--- src/rtl/mmio_hub.sv ---
// mmio_hub: memory-mapped I/O hub for the single-cycle core.
//
// Decodes a six-register word window at BASE (offsets 0x00..0x14) and
// forwards every other address, including window offsets 0x18..0x1F, to
// data RAM. It contains a keyboard byte FIFO with a sticky overflow flag, a
// microsecond timer with a compare interrupt, an LED register and an
// interrupt-enable control register.
//
// Ports:
//   clk, rst        system clock, asynchronous active-high reset
//   load, store     CPU load/store strobes for this cycle
//   access          funct3 of the access (only lw-width stores write registers)
//   addr, data_in   byte address and store data
//   kbd_valid/data  one-cycle scan byte strobe from the PS/2 receiver
//   ram_data_out    RAM read data, returned on window misses
//   ram_load/store  load/store forwarded to RAM on window misses
//   data_out        combinational load result
//   led_data        LED register
//   kbd_overflow    sticky FIFO overflow flag
//   irq             level interrupt to the core
//
// Register map (word offset):
//   0x00 KBD_DATA    read pops the FIFO head (0 when empty)
//   0x04 KBD_STATUS  {count, overflow, nonempty}; any write clears overflow
//   0x08 US_COUNT    microsecond counter; write loads it and zeroes the prescaler
//   0x0C TIMER_CMP   compare value; write clears the pending timer interrupt
//   0x10 LED         LED register
//   0x14 CTRL        bit0 timer irq enable, bit1 keyboard irq enable
module mmio_hub #(
  parameter logic [31:0] BASE       = 32'hfbadc000,
  parameter int          KBD_DEPTH  = 8,
  parameter int          CLK_PER_US = 50,
  parameter int          LED_WIDTH  = 32
) (
  input  logic                 clk,
  input  logic                 rst,
  input  logic                 load,
  input  logic                 store,
  input  logic [2:0]           access,
  input  logic [31:0]          addr,
  input  logic [31:0]          data_in,
  input  logic                 kbd_valid,
  input  logic [7:0]           kbd_data,
  input  logic [31:0]          ram_data_out,
  output logic                 ram_load,
  output logic                 ram_store,
  output logic [31:0]          data_out,
  output logic [LED_WIDTH-1:0] led_data,
  output logic                 kbd_overflow,
  output logic                 irq
);

  localparam int AW = $clog2(KBD_DEPTH);
  localparam int CW = AW + 1;
  localparam int PW = (CLK_PER_US > 1) ? $clog2(CLK_PER_US) : 1;
  localparam logic [PW-1:0] PRESC_LAST = PW'(CLK_PER_US - 1);
  localparam logic [CW-1:0] FIFO_FULL  = CW'(KBD_DEPTH);

  // Address decode
  logic       hit;
  logic [2:0] idx;
  logic       wr_en;
  logic       wr_stat, wr_us, wr_cmp, wr_led, wr_ctrl;

  assign idx       = addr[4:2];
  assign hit       = (addr[31:5] == BASE[31:5]) && (idx <= 3'd5);
  assign ram_load  = load & ~hit;
  assign ram_store = store & ~hit;

  // Narrow stores into the window are swallowed: not registers, not RAM.
  assign wr_en   = store & hit & (access == 3'b010);
  assign wr_stat = wr_en & (idx == 3'd1);
  assign wr_us   = wr_en & (idx == 3'd2);
  assign wr_cmp  = wr_en & (idx == 3'd3);
  assign wr_led  = wr_en & (idx == 3'd4);
  assign wr_ctrl = wr_en & (idx == 3'd5);

  logic unused_addr_lsbs;
  assign unused_addr_lsbs = ^addr[1:0];

  // Keyboard FIFO
  logic [7:0]    fifo_mem [KBD_DEPTH];
  logic [AW-1:0] wr_ptr_q, wr_ptr_d;
  logic [AW-1:0] rd_ptr_q, rd_ptr_d;
  logic [CW-1:0] count_q, count_d;
  logic          ovf_q, ovf_d;
  logic          nonempty, full, pop, push, ovf_set;
  logic [7:0]    head;

  assign nonempty = (count_q != '0);
  assign full     = (count_q == FIFO_FULL);
  assign head     = fifo_mem[rd_ptr_q];
  assign pop      = load & hit & (idx == 3'd0) & nonempty;
  // A pop in the same cycle frees the slot, so a push at full still lands.
  assign push     = kbd_valid & (~full | pop);
  assign ovf_set  = kbd_valid & full & ~pop;

  always_comb begin
    wr_ptr_d = push ? wr_ptr_q + 1'b1 : wr_ptr_q;
    rd_ptr_d = pop  ? rd_ptr_q + 1'b1 : rd_ptr_q;
    count_d  = count_q + CW'(push) - CW'(pop);
    // A new overflow in the same cycle as the clearing write is kept.
    ovf_d    = (ovf_q & ~wr_stat) | ovf_set;
  end

  always_ff @(posedge clk) begin
    if (push) fifo_mem[wr_ptr_q] <= kbd_data;
  end

  // Microsecond timer
  logic [PW-1:0] presc_q, presc_d;
  logic [31:0]   us_q, us_d;
  logic [31:0]   cmp_q, cmp_d;
  logic          pend_q, pend_d;
  logic          match;
  logic [31:0]   us_inc;

  assign us_inc = us_q + 32'd1;

  always_comb begin
    presc_d = presc_q;
    us_d    = us_q;
    match   = 1'b0;
    if (wr_us) begin
      us_d    = data_in;
      presc_d = '0;
    end else if (presc_q == PRESC_LAST) begin
      presc_d = '0;
      us_d    = us_inc;
      match   = (us_inc == cmp_q);
    end else begin
      presc_d = presc_q + 1'b1;
    end
    cmp_d  = wr_cmp ? data_in : cmp_q;
    pend_d = wr_cmp ? 1'b0 : (pend_q | match);
  end

  // LED and control
  logic [LED_WIDTH-1:0] led_q, led_d;
  logic [1:0]           ctrl_q, ctrl_d;

  always_comb begin
    led_d  = wr_led  ? data_in[LED_WIDTH-1:0] : led_q;
    ctrl_d = wr_ctrl ? data_in[1:0] : ctrl_q;
  end

  always_ff @(posedge clk or posedge rst) begin
    if (rst) begin
      wr_ptr_q <= '0;
      rd_ptr_q <= '0;
      count_q  <= '0;
      ovf_q    <= 1'b0;
      presc_q  <= '0;
      us_q     <= '0;
      cmp_q    <= 32'hffffffff;
      pend_q   <= 1'b0;
      led_q    <= '0;
      ctrl_q   <= '0;
    end else begin
      wr_ptr_q <= wr_ptr_d;
      rd_ptr_q <= rd_ptr_d;
      count_q  <= count_d;
      ovf_q    <= ovf_d;
      presc_q  <= presc_d;
      us_q     <= us_d;
      cmp_q    <= cmp_d;
      pend_q   <= pend_d;
      led_q    <= led_d;
      ctrl_q   <= ctrl_d;
    end
  end

  // Read mux
  logic [31:0] led_ext, cnt_ext, reg_rd;

  always_comb begin
    led_ext = '0;
    led_ext[LED_WIDTH-1:0] = led_q;
    cnt_ext = '0;
    cnt_ext[CW-1:0] = count_q;
    case (idx)
      3'd0:    reg_rd = nonempty ? {24'b0, head} : 32'b0;
      3'd1:    reg_rd = {16'b0, cnt_ext[7:0], 6'b0, ovf_q, nonempty};
      3'd2:    reg_rd = us_q;
      3'd3:    reg_rd = cmp_q;
      3'd4:    reg_rd = led_ext;
      3'd5:    reg_rd = {30'b0, ctrl_q};
      default: reg_rd = 32'b0;
    endcase
  end

  assign data_out     = hit ? reg_rd : ram_data_out;
  assign led_data     = led_q;
  assign kbd_overflow = ovf_q;
  assign irq          = (ctrl_q[0] & pend_q) | (ctrl_q[1] & nonempty);

endmodule

--- config.mk ---
export PLATFORM = ihp-sg13g2
export DESIGN_NAME = mmio_hub
export DESIGN_NICKNAME = d
export VERILOG_FILES = /design/src/rtl/mmio_hub.sv
export SDC_FILE = /design/constraint.sdc
export NUM_CORES = 1
export LEC_CHECK = 0
export BUFFER_PORTS_ARGS = -buffer_cell sg13g2_buf_2
export CORE_UTILIZATION = 52
export CTS_BUF_LIST = sg13g2_buf_4 sg13g2_buf_8 sg13g2_buf_16
export DETAILED_ROUTE_END_ITERATION = 12
export PLACE_DENSITY = 0.81
export SLEW_MARGIN = 20
export SYNTH_ARGS = -nofsm -noshare
export SYNTH_HDL_FRONTEND = slang
export SYNTH_SLANG_ARGS = --single-unit
--- constraint.sdc ---
create_clock -name clk -period 2.2 [get_ports clk]
set_clock_uncertainty 0.1 [all_clocks]
set_input_delay 0 -clock clk [delete_from_list [all_inputs] [get_ports clk]]
set_output_delay 0 -clock clk [all_outputs]
set_load 0.05 [all_outputs]
==> results of run 1 <==
## final cells by class
cell class                      count  share of cell area, %
Clock buffer                       49                   6.48
Clock inverter                     12                  0.281
Multi-Input combinational cell    746                   38.5
Sequential cell                   180                   38.0
Timing Repair Buffer              333                   13.8
Tie cell                           64                   2.00
Inverter                           38                  0.899
## logic make-up after synthesis
logic type,Yosys count
DFF,180
and+or+nand+nor,347
other,1
buffers and inverters,147
AOI/OAI and AO/OA,177
xor gates and xnor gates,75
muxes,147
## through the flow
step	total power, mW	area, sq um	cells	setup slack (ns)
after floorplan	6.44	19500	1137	0.590
after global placement	6.69	20800	1312	0.349
after detailed placement	6.78	20800	1312	0.244
after CTS	10.1	23200	1422	0.162
after global routing	10.4	23200	1422	0.00429
final	10.1	23200	1422	0.161
## critical path, stage by stage, from the launching register on
cell,delay (ns)
dfrbpq_1,0.33
buf_2,0.23
mux4_1,0.27
mux2_1,0.12
nor2_1,0.06
nor4_1,0.04
a221oi_1,0.24
o21ai_1,0.12
buf_2,0.16
## synth_stat cells
cell type	number	area (sq um)
dfrbpq_1	180	8820
mux2_1	130	2360
nand2_1	98	711
o21ai_1	82	744
buf_1	75	544
nor2_1	72	523
xnor2_1	54	784
a21oi_1	48	435
inv_1	38	207
nand2b_1	29	263
a22oi_1	28	304
nand3_1	27	245
nand4_1	24	261
xor2_1	21	305
nor3_1	19	172
buf_2	17	154
mux4_1	16	610
a221oi_1	15	218
nor4_1	15	163
and2_1	10	90.7
and4_1	10	145
nor2b_1	10	90.7
buf_8	9	212
nand3b_1	9	114
and3_1	8	102
buf_4	6	87.1
or3_1	5	63.5
or4_1	5	72.6
a21o_1	3	38.1
buf_16	2	90.7
nor4_2	2	43.5
or2_1	2	18.1
a21oi_2	1	14.5
and4_2	1	16.3
mux2_2	1	20.0
nor3_2	1	16.3
tiehi	1	7.26
## power by group
| group | internal [mW] | switching [mW] | total (mW) |
|---|---|---|---|
| Sequential | 5.32 | 0.269 | 5.59 |
| Clock | 2.17 | 1.08 | 3.25 |
| Combinational | 0.737 | 0.509 | 1.25 |
## metal layers
layer / up-vias / track usage (%) / routed length (microns)
Metal1: 4525 / - / -
Metal2: 4172 / 28.0 / 22600
Metal3: 218 / 15.2 / 16600
Metal4: 2 / 0.102 / 1520
Metal5: - / 0 / 11
## final timing paths
path,cells after the start,from,slack [ns],endpoint
max,8,rd_ptr_q[0],0.16,data_out[0]
min,6,addr[23],0.03,wr_ptr_q[1]
max reg2reg,8,count_q[1],0.27,rd_ptr_q[2]
min reg2reg,1,wr_ptr_q[0],0.19,wr_ptr_q[0]
max in group asynchronous,6,rst,1.11,us_q[23]
min in group asynchronous,4,rst,0.32,cmp_q[12]
## sequential cells by signal (all words and copies together), names as in the netlist
register,flops
presc_q,6
led_data,32
count_q,4
us_q,32
wr_ptr_q,3
cmp_q,32
kbd_overflow,1
ctrl_q,2
rd_ptr_q,3
fifo_mem,64
pend_q,1
## what timing repair did
action | CTS | global route
resized for setup | 0 | 1
hold buffers | 49 | 0
endpoints found under the hold margin | 186 | 0
endpoints found under the setup margin | 0 | 9
==> summary.md, run 1 <==
| Metric | Value |
|---|---|
| Pre-antenna DRT Iters | 5 |
| Die ar. | 0.0513 sq mm |
| DR vias | roughly 9000 |
| Mux contribution to synthesized area | 15.7% |
| Startpoint Class | flip-flop |
| CTS root buf | buf_8 |
| CTS tree | done |
| Nets | around 1500 |
| P&R area growth vs syn | 21.8% |
| Slew Viols, Final | 0 |
| Multi-input gate area | 0.00895 sq mm |
| Violated checks | max-fanout violations |
| Post-synthesis cell area | 0.0191 sq mm |
| Grt total ovfl | 0 |
| WL per Instance | ~29 microns |
| Routed Wire Length | 40.8 mm |
| Most frequent cells in the layout | buf_2, dfrbpq_1, mux2_1 |
| Synth Instances | approximately 1100 |
| CP arrival | 1.94 ns |
| Diodes inserted | 0 |
| Pins over their fanout limit | 1 |
| Period utilization | 92.7% |
| # rows | 50 |
| Simple-gate share of the synthesized area | 16.3% |
| CTS Buf Count | a little under 50 |
| Actual slew at the worst max-slew pin | 0.398 ns |
| Commonest non-fill, non-tap cell in the layout | buf_2 |
| Yosys warns | 1 |
| IO Count | 180 |
| Number of max-cap violations | 0 |
| Share of layout cells above drive strength 1 | 17.1% |
| DIE WIDTH | around 230 microns |
| Routed vias/inst | 6.27 |
| Max rail drop VDD | 16200 uV |
| Detail Placement HPWL | a little over 30 mm |
| # DRC | 0 |
| XOR/XNOR share of the synthesized area | under 10% |
| Critical path capture point type | output port |
| Setup tns final | 0 ns |
| Initial cell density of the core | a little over half |
| Worst-path clk slew | 0.03 ns |
| First-pass GRT wire length | approximately 63 mm |
| Chip Height | between 200 and 250 microns |
| Final Wtd Congestion | slightly below 0.6 |
| Yosys reg bits | 180 |
| Final core utilization | between 60 and 70% |
| Clock sink count | between 150 and 200 |
| Final ANT Viol Nets | 0 |
| Postcts setup bufs | 0 |
| TAP cells | 0 |
| Fin crit period | 2.04 ns |
| Combinational family with the most area after synthesis | simple AND/OR/NAND/NOR gates |
| Leakage | 978 nW |
| Slew headroom | 84.1% |
| PortBufs | 177 |
| CTS max path bufs | 3 |
| Post-Syn Area per Cell | 17.8 sq um |
| Final hold violation count | 0 |
| Post-synthesis compound-gate area fraction | 9.20% |
| Initial DRC count | 544 |
| RSZ-0062 raised after global routing | false |
| Status | finished, violations left |
| Largest net degree at the start of global routing | 17 |
| Hold/Removal Path Class | in -> reg |
| Antenna violations before repair | 0 |
| Sequential fraction of the synthesis area | 46.3% |
| Reg area | 0.00882 sq mm |
| Core area | about 0.036 sq mm |
| Critical path class | reg -> out |
| Worst-path maximum fanout | 6 |
| Fillers | 1707 |
| H-Tree Depth | 5 |
| Critical Path RT | roughly 2.1 ns |
| Skew-Pair Late Insertion Delay | 0.38 ns |
| Setup-failing EPs final | 0 |
| Vias in the first global route | about 9200 |
| Synth cell types | 37 |
| Pwr dens | around 430 mW/mm^2 |
| GRT Total Usage | a little over a tenth |
| Hold_ws | a little over 0.03 ns |
| F_max | 491 MHz |
No activity file was read; power rests on OpenSTA's default activity.
==> run 2, diff against run 1 <==
ABC_AREA = 1   (was not set)
PLACE_DENSITY = 0.82   (was 0.81)
==> summary.md, run 2 <==
| Metric | Value |
|---|---|
| Final ANT Viol Nets | 0 |
| Post-route design area | roughly 0.023 sq mm |
| Cell chain of the critical path | nand2_2, nor3_2, nand4_1, nor3_2, nand4_1, nor3_2, nand4_1, nor3_2, nand3_1, nor3_2, buf_2, nand2_2, o21ai_1, nand2_2, nand2_1, nand3_1, nor2_1, nand2_1, a21oi_2 |
| XOR/XNOR share of the synthesized area | approximately 3% |
| R2R Setup Slk | -0.31 ns |
| Die ar. | ~0.048 sq mm |
| CP arrival | ~2.7 ns |
| Top Usage Layer GRT | Metal2 |
| TAP cells | 0 |
| Routed vias/inst | 6.13 |
| F_max | between 300 and 400 MHz |
| Crit-path max cell delay | about 0.20 ns |
| Synth area leader | dfrbpq_1 |
| DP Area | about 0.021 sq mm |
| # rows | 48 |
| Setup tns final | -0.824 ns |
| Detail Placement HPWL | 33.7 mm |
| Worst-path maximum fanout | 3 |
| CP dominant cell by count | nor3_2 |
| Core area | around 0.033 sq mm |
| Skew-Pair Late Insertion Delay | 0.37 ns |
| Synth cell types | 28 |
| Most frequent cells in the layout | nand2_1, buf_2, buf_1 |
| CP bufs+invs | 1 |
| Violated checks | max-fanout violations, negative setup slack |
| Sequential Power Share | 55.5% |
| Slew headroom | 83.0% |
| Post-Syn Area per Cell | 14.9 sq um |
| Final hold violation count | 0 |
| Share of the synthesized area in the top cell type | 49.6% |
| Yosys warns | 1 |
| Antenna violations before repair | 0 |
| Switching Fraction | 19.6% |
| Critical path capture point type | flip-flop |
| Yosys reg bits | 180 |
| RSZ-0062 raised after global routing | true |
| Main synth FF type | dfrbpq_1 |
| Diodes inserted | 0 |
| Worst-path clk slew | 0.03 ns |
| Post-synthesis cell area | 0.0178 sq mm |
| WL per Instance | 26.5 microns |
| Sequential fraction of the synthesis area | 49.6% |
| Final core utilization | a little over two thirds |
| Startpoint Class | flip-flop |
| Leakage | ~800 nW |
| Pwr dens | 421 mW/mm^2 |
| Period utilization | 114% |
| Initial DRC count | 686 |
| Max FFs per register | 64 |
| CP top delay family | simple AND/OR/NAND/NOR gates |
| Initial cell density of the core | a little over half |
| P&R area growth vs syn | 31.3% |
| Post-synthesis compound-gate area fraction | 15.1% |
| GR Util Metal2 | 30.1% |
| PortBufs | 177 |
| Psw | 1.92 mW |
| Commonest non-fill, non-tap cell in the layout | nand2_1 |
| Largest net degree at the start of global routing | 17 |
| Chip Height | ~220 microns |
| Internal power | 7.90 mW |
| Top cells by area, synth | dfrbpq_1, nand2_1, o21ai_1 |
| Actual slew at the worst max-slew pin | 0.425 ns |
| Total power | 9.82 mW |
| # DRC | 0 |
| Critical Path RT | 2.35 ns |
| DR vias | 10314 |
| DIE WIDTH | around 220 microns |
| Vias in the first global route | 10217 |
| Clock sink count | 180 |
| Grt total ovfl | 0 |
| Synth Instances | around 1200 |
| Status | finished, violations left |
| First-pass GRT wire length | 69.2 mm |
| Global-route track usage on Metal4 | 0.556% |
| IO Count | 180 |
| GRT Total Usage | 12.2% |
| Max rail drop VDD | 9420 uV |
| CTS tree | done |
| H-Tree Depth | 5 |
| Critical path class | reg -> reg |
| Most flop-heavy register | fifo_mem |
| Most frequent cell after synthesis | nand2_1 |
| Simple-gate share of the synthesized area | 23.2% |
| CTS Buf Count | 49 |
| Mux contribution to synthesized area | ~3% |
| Setup-failing EPs final | 9 |
| Clk pwr share | between 30 and 40% |
| Share of layout cells above drive strength 1 | ~17% |
| CP max stage cell | dfrbpq_2 |
| Metal3 Usage GRT | 19.2% |
| Number of max-cap violations | 0 |
| Hold/Removal Path Class | in -> reg |
| Pins over their fanout limit | 1 |
| Combinational family with the most area after synthesis | simple AND/OR/NAND/NOR gates |
| Comb power frac | 11.5% |
| Synth cell count leaders | nand2_1, dfrbpq_1, o21ai_1 |
| Routed Wire Length | 44.6 mm |
| Pre-antenna DRT Iters | 5 |
| Worst Slack Setup Final | -0.308 ns |
| Fin crit period | 2.51 ns |
| Final Wtd Congestion | 0.529 |
| CTS root buf | buf_8 |
| Nets | 1785 |
| CTS max path bufs | 3 |
| Slew Viols, Final | 0 |
## run 2: worst reg2reg max path: stages, from the launching register on
cell and delay, ns:
dfrbpq_2 0.20, nand2_2 0.07, nor3_2 0.09, nand4_1 0.16, nor3_2 0.14, nand4_1 0.17
nor3_2 0.11, nand4_1 0.16, nor3_2 0.13, nand3_1 0.13, nor3_2 0.13, buf_2 0.11
nand2_2 0.06, o21ai_1 0.16, nand2_2 0.09, nand2_1 0.05, nand3_1 0.09, nor2_1 0.10
nand2_1 0.09, a21oi_2 0.07
## run 2: logic make-up (layout without fill, tap and decap cells)
kind of cell | Yosys count | count (layout)
flip-flops | 180 | 180
AO/OA/AOI/OAI | 269 | 269
AND/OR/NAND/NOR | 510 | 510
XOR/XNOR | 36 | 36
other | 1 | 64
buffers and inverters | 165 | 595
multiplexers | 29 | 29
## run 2: what timing repair did
action | in CTS | in global routing
hold buffers | 49 | 0
cloned | 0 | 0
gates resized for setup | 9 | 9
endpoints found under the setup margin | 9 | 17
pin swaps | 4 | 3
setup buffers | 9 | 5
endpoints found under the hold margin | 192 | 0
## run 2: area by class of cell
type                    instances  area (sq um)
tie cells                      64           464
clock inverters                12          65.3
multi-input cells             844          7910
inverters                     102           561
flip-flops and latches        180          8820
clock buffers                  49          1500
repair buffers                432          4000
fillers                      1543         10100
## run 2: final timing paths
check	to	depth (start not counted)	startpoint
max	pend_q	19	us_q[1]
min	count_q[0]	8	addr[28]
max reg2reg	pend_q	19	us_q[1]
min reg2reg	presc_q[0]	1	presc_q[0]
max in group asynchronous	cmp_q[1]	6	rst
min in group asynchronous	led_data[28]	3	rst
## run 2: through the flow
stage	hold WS [ns]	worst slack, ns	cells
2_1_floorplan	-0.0184	-0.269	1253
3_5_place_dp	0.0629	-0.292	1562
3_3_place_gp	0.0572	-0.182	1562
5_1_grt	0.0311	-0.570	1683
4_1_cts	0.00630	-0.257	1680
6_report	0.0271	-0.308	1683
## run 2: per-layer routing
metal / part of all wire (%) / wire, microns / vias up
Metal1: - / - / 5077
Metal2: 49 / 21900 / 4767
Metal3: 44 / 19800 / 466
Metal4: 6.3 / 2820 / 4
Metal5: 0.058 / 26 / -
## run 2: power groups by stage
stage,Clock (mW),Sequential [mW],Combinational (mW)
2_1_floorplan,0,5.41,0.729
3_3_place_gp,0,5.46,0.982
3_5_place_dp,0,5.48,1.03
4_1_cts,3.25,5.45,1.11
5_1_grt,3.41,5.49,1.25
6_report,3.25,5.45,1.13
==> run 3, diff against run 2 <==
--- a/config.mk
+++ b/config.mk
@@ -9,6 +9,7 @@
 export BUFFER_PORTS_ARGS = -buffer_cell sg13g2_buf_2
-export CORE_UTILIZATION = 52
+export CAP_MARGIN = 10
+export CORE_UTILIZATION = 57
 export CTS_BUF_LIST = sg13g2_buf_4 sg13g2_buf_8 sg13g2_buf_16
 export DETAILED_ROUTE_END_ITERATION = 12
-export PLACE_DENSITY = 0.82
+export PLACE_DENSITY = 0.85
 export SLEW_MARGIN = 20
==> constraint.sdc (replaced) <==
create_clock -name clk -period 2.35 [get_ports clk]
set_clock_uncertainty 0.1 [all_clocks]
set_input_delay 0 -clock clk [delete_from_list [all_inputs] [get_ports clk]]
set_output_delay 0 -clock clk [all_outputs]
set_load 0.1 [all_outputs]
==> summary.md, run 3 (same netlist as run 2, synthesis figures left out) <==
| Metric | Value |
|---|---|
| Placed insts | 1513 |
| Final Wtd Congestion | 0.527 |
| CTS tree | done |
| # rows | 46 |
| Share of layout cells above drive strength 1 | 16.5% |
| CP arrival | 2.82 ns |
| TAP cells | 0 |
| PortBufs | 177 |
| Worst-path clk slew | 0.03 ns |
| Worst hold stages | 8 |
| Reg2reg end | pend_q |
| Initial cell density of the core | 58.0% |
| GRT Total Usage | 12.6% |
| # DRC | 0 |
| Final core utilization | 75.1% |
| First-pass GRT wire length | 66.5 mm |
| Detail Placement HPWL | 32.2 mm |
| Most flop-heavy register | fifo_mem |
| DIE WIDTH | 212 microns |
| Setup-failing EPs final | 4 |
| RSZ-0062 raised after global routing | true |
| Hold/Removal Path Class | in -> reg |
| Initial DRC count | 764 |
| Grt total ovfl | 0 |
| CP max stage cell | dfrbpq_1 |
| Critical path capture point type | flip-flop |
| Most frequent cells in the layout | nand2_1, buf_2, dfrbpq_1 |
| IO Count | 180 |
| Worst Slack Setup Final | -0.316 ns |
| DR vias | ~10000 |
| CP dominant cell by count | nor3_2 |
| Fin crit period | around 2.7 ns |
| Nets | 1741 |
| Clock sink count | between 150 and 200 |
| Hold Startpoint | addr[23] |
| Critical path class | reg -> reg |
| WL per Instance | ~26 microns |
| Final std cells w/o fill | 1639 |
| Hold_ws | 0.00676 ns |
| P&R area growth vs syn | 29.4% |
| Largest net degree at the start of global routing | 17 |
| Post-route design area | 0.0230 sq mm |
| Max FFs per register | 64 |
| Routed Wire Length | roughly 43 mm |
| Chip Height | roughly 210 microns |
| Number of max-cap violations | 0 |
| CP top delay family | simple AND/OR/NAND/NOR gates |
| Final hold violation count | 0 |
| Status | finished, violations left |
| Final ANT Viol Nets | 0 |
| Worst-path maximum fanout | 3 |
| Critical Path RT | 2.50 ns |
| Pre-antenna DRT Iters | 5 |
| Startpoint Class | flip-flop |
| Max rail drop VDD | roughly 8700 uV |
| CTS root buf | buf_8 |
| Antenna violations before repair | 0 |
| CP bufs+invs | 3 |
| End point of the worst hold path | count_q[0] |
| R2R Setup Slk | -0.32 ns |
| H-Tree Depth | 5 |
| DP Area | around 0.020 sq mm |
| F_max | between 300 and 400 MHz |
| CTS Buf Count | 49 |
| Period utilization | 113% |
| Slew headroom | 84.1% |
| Leakage | 655 nW |
| Diodes inserted | 0 |
| Crit-path max cell delay | 0.20 ns |
| Core area | 0.0306 sq mm |
| Vias in the first global route | 9967 |
| Die ar. | 0.0448 sq mm |
| Skew-Pair Late Insertion Delay | 0.38 ns |
| Reg2reg start | us_q[2] |
| Violated checks | max-fanout violations, negative setup slack |
| Cell chain of the critical path | inv_2, nor3_2, nand4_1, nor3_2, nand4_1, buf_2, nor3_2, nand4_1, nor3_2, nand3_1, nor3_2, buf_2, nand2_2, xnor2_1, xnor2_1, nor2_1, nand2_1, nor2_2, nand2_1, a21oi_2 |
| Pins over their fanout limit | 1 |
| Commonest non-fill, non-tap cell in the layout | nand2_1 |
| Routed vias/inst | 6.18 |
| Slew Viols, Final | 0 |
| Pwr dens | 402 mW/mm^2 |
| R2R cell count | 20 |
| Actual slew at the worst max-slew pin | roughly 0.4 ns |
| CTS max path bufs | 3 |
run 3: area by class of cell:
type                    count  area [sq um]
multi-input cells         844          7940
clock buffers              49          1500
fillers                  1269          7630
clock inverters            12          65.3
inverters                 102           561
flip-flops and latches    180          8820
tie cells                  64           464
repair buffers            388          3650
run 3: per-stage QoR:
step           setup TNS (ns)  power (mW)  worst slack (ns)
3_3_place_gp        -0.000615        6.08         -0.000615
2_1_floorplan          -0.119        5.82            -0.119
4_1_cts                -0.165        9.21            -0.165
5_1_grt                 -1.42        9.52            -0.498
6_report               -0.495        9.24            -0.316
3_5_place_dp           -0.172        6.15            -0.172
run 3: what timing repair did:
action / 4_1_cts / 5_1_grt
hold endpoints to repair: 173 / 0
hold buffers: 50 / 0
pin swaps: 3 / 10
resized for setup: 5 / 22
setup endpoints to repair: 1 / 17
setup buffers: 6 / 12
run 3: worst register-to-register path: cells and delay by family, from the launching register on:
kind	cells	stage delay, ns
XOR/XNOR	2	0.26
AO/OA/AOI/OAI	1	0.06
buffers and inverters	3	0.30
AND/OR/NAND/NOR	14	1.63
flip-flops	1	0.20
run 3: layer usage:
metal	vias up	GRT usage, %	wire length [microns]
Metal1	4991	-	-
Metal2	4652	31.1	21200
Metal3	476	20.0	19200
Metal4	13	0.564	2940
Metal5	-	0	58
run 3: worst max path at each step:
stage | startpoint | depth (start not counted) | to
finish | us_q[2] | 20 | pend_q
global route | us_q[1] | 23 | pend_q
CTS | us_q[2] | 17 | pend_q
detailed placement | us_q[1] | 19 | pend_q
global placement | us_q[1] | 19 | pend_q
floorplan | us_q[1] | 21 | pend_q
run 3: where the power goes:
part | switching, mW | internal, mW
Clock | 0.997 | 2.04
Sequential | 0.205 | 4.89
Combinational | 0.647 | 0.468
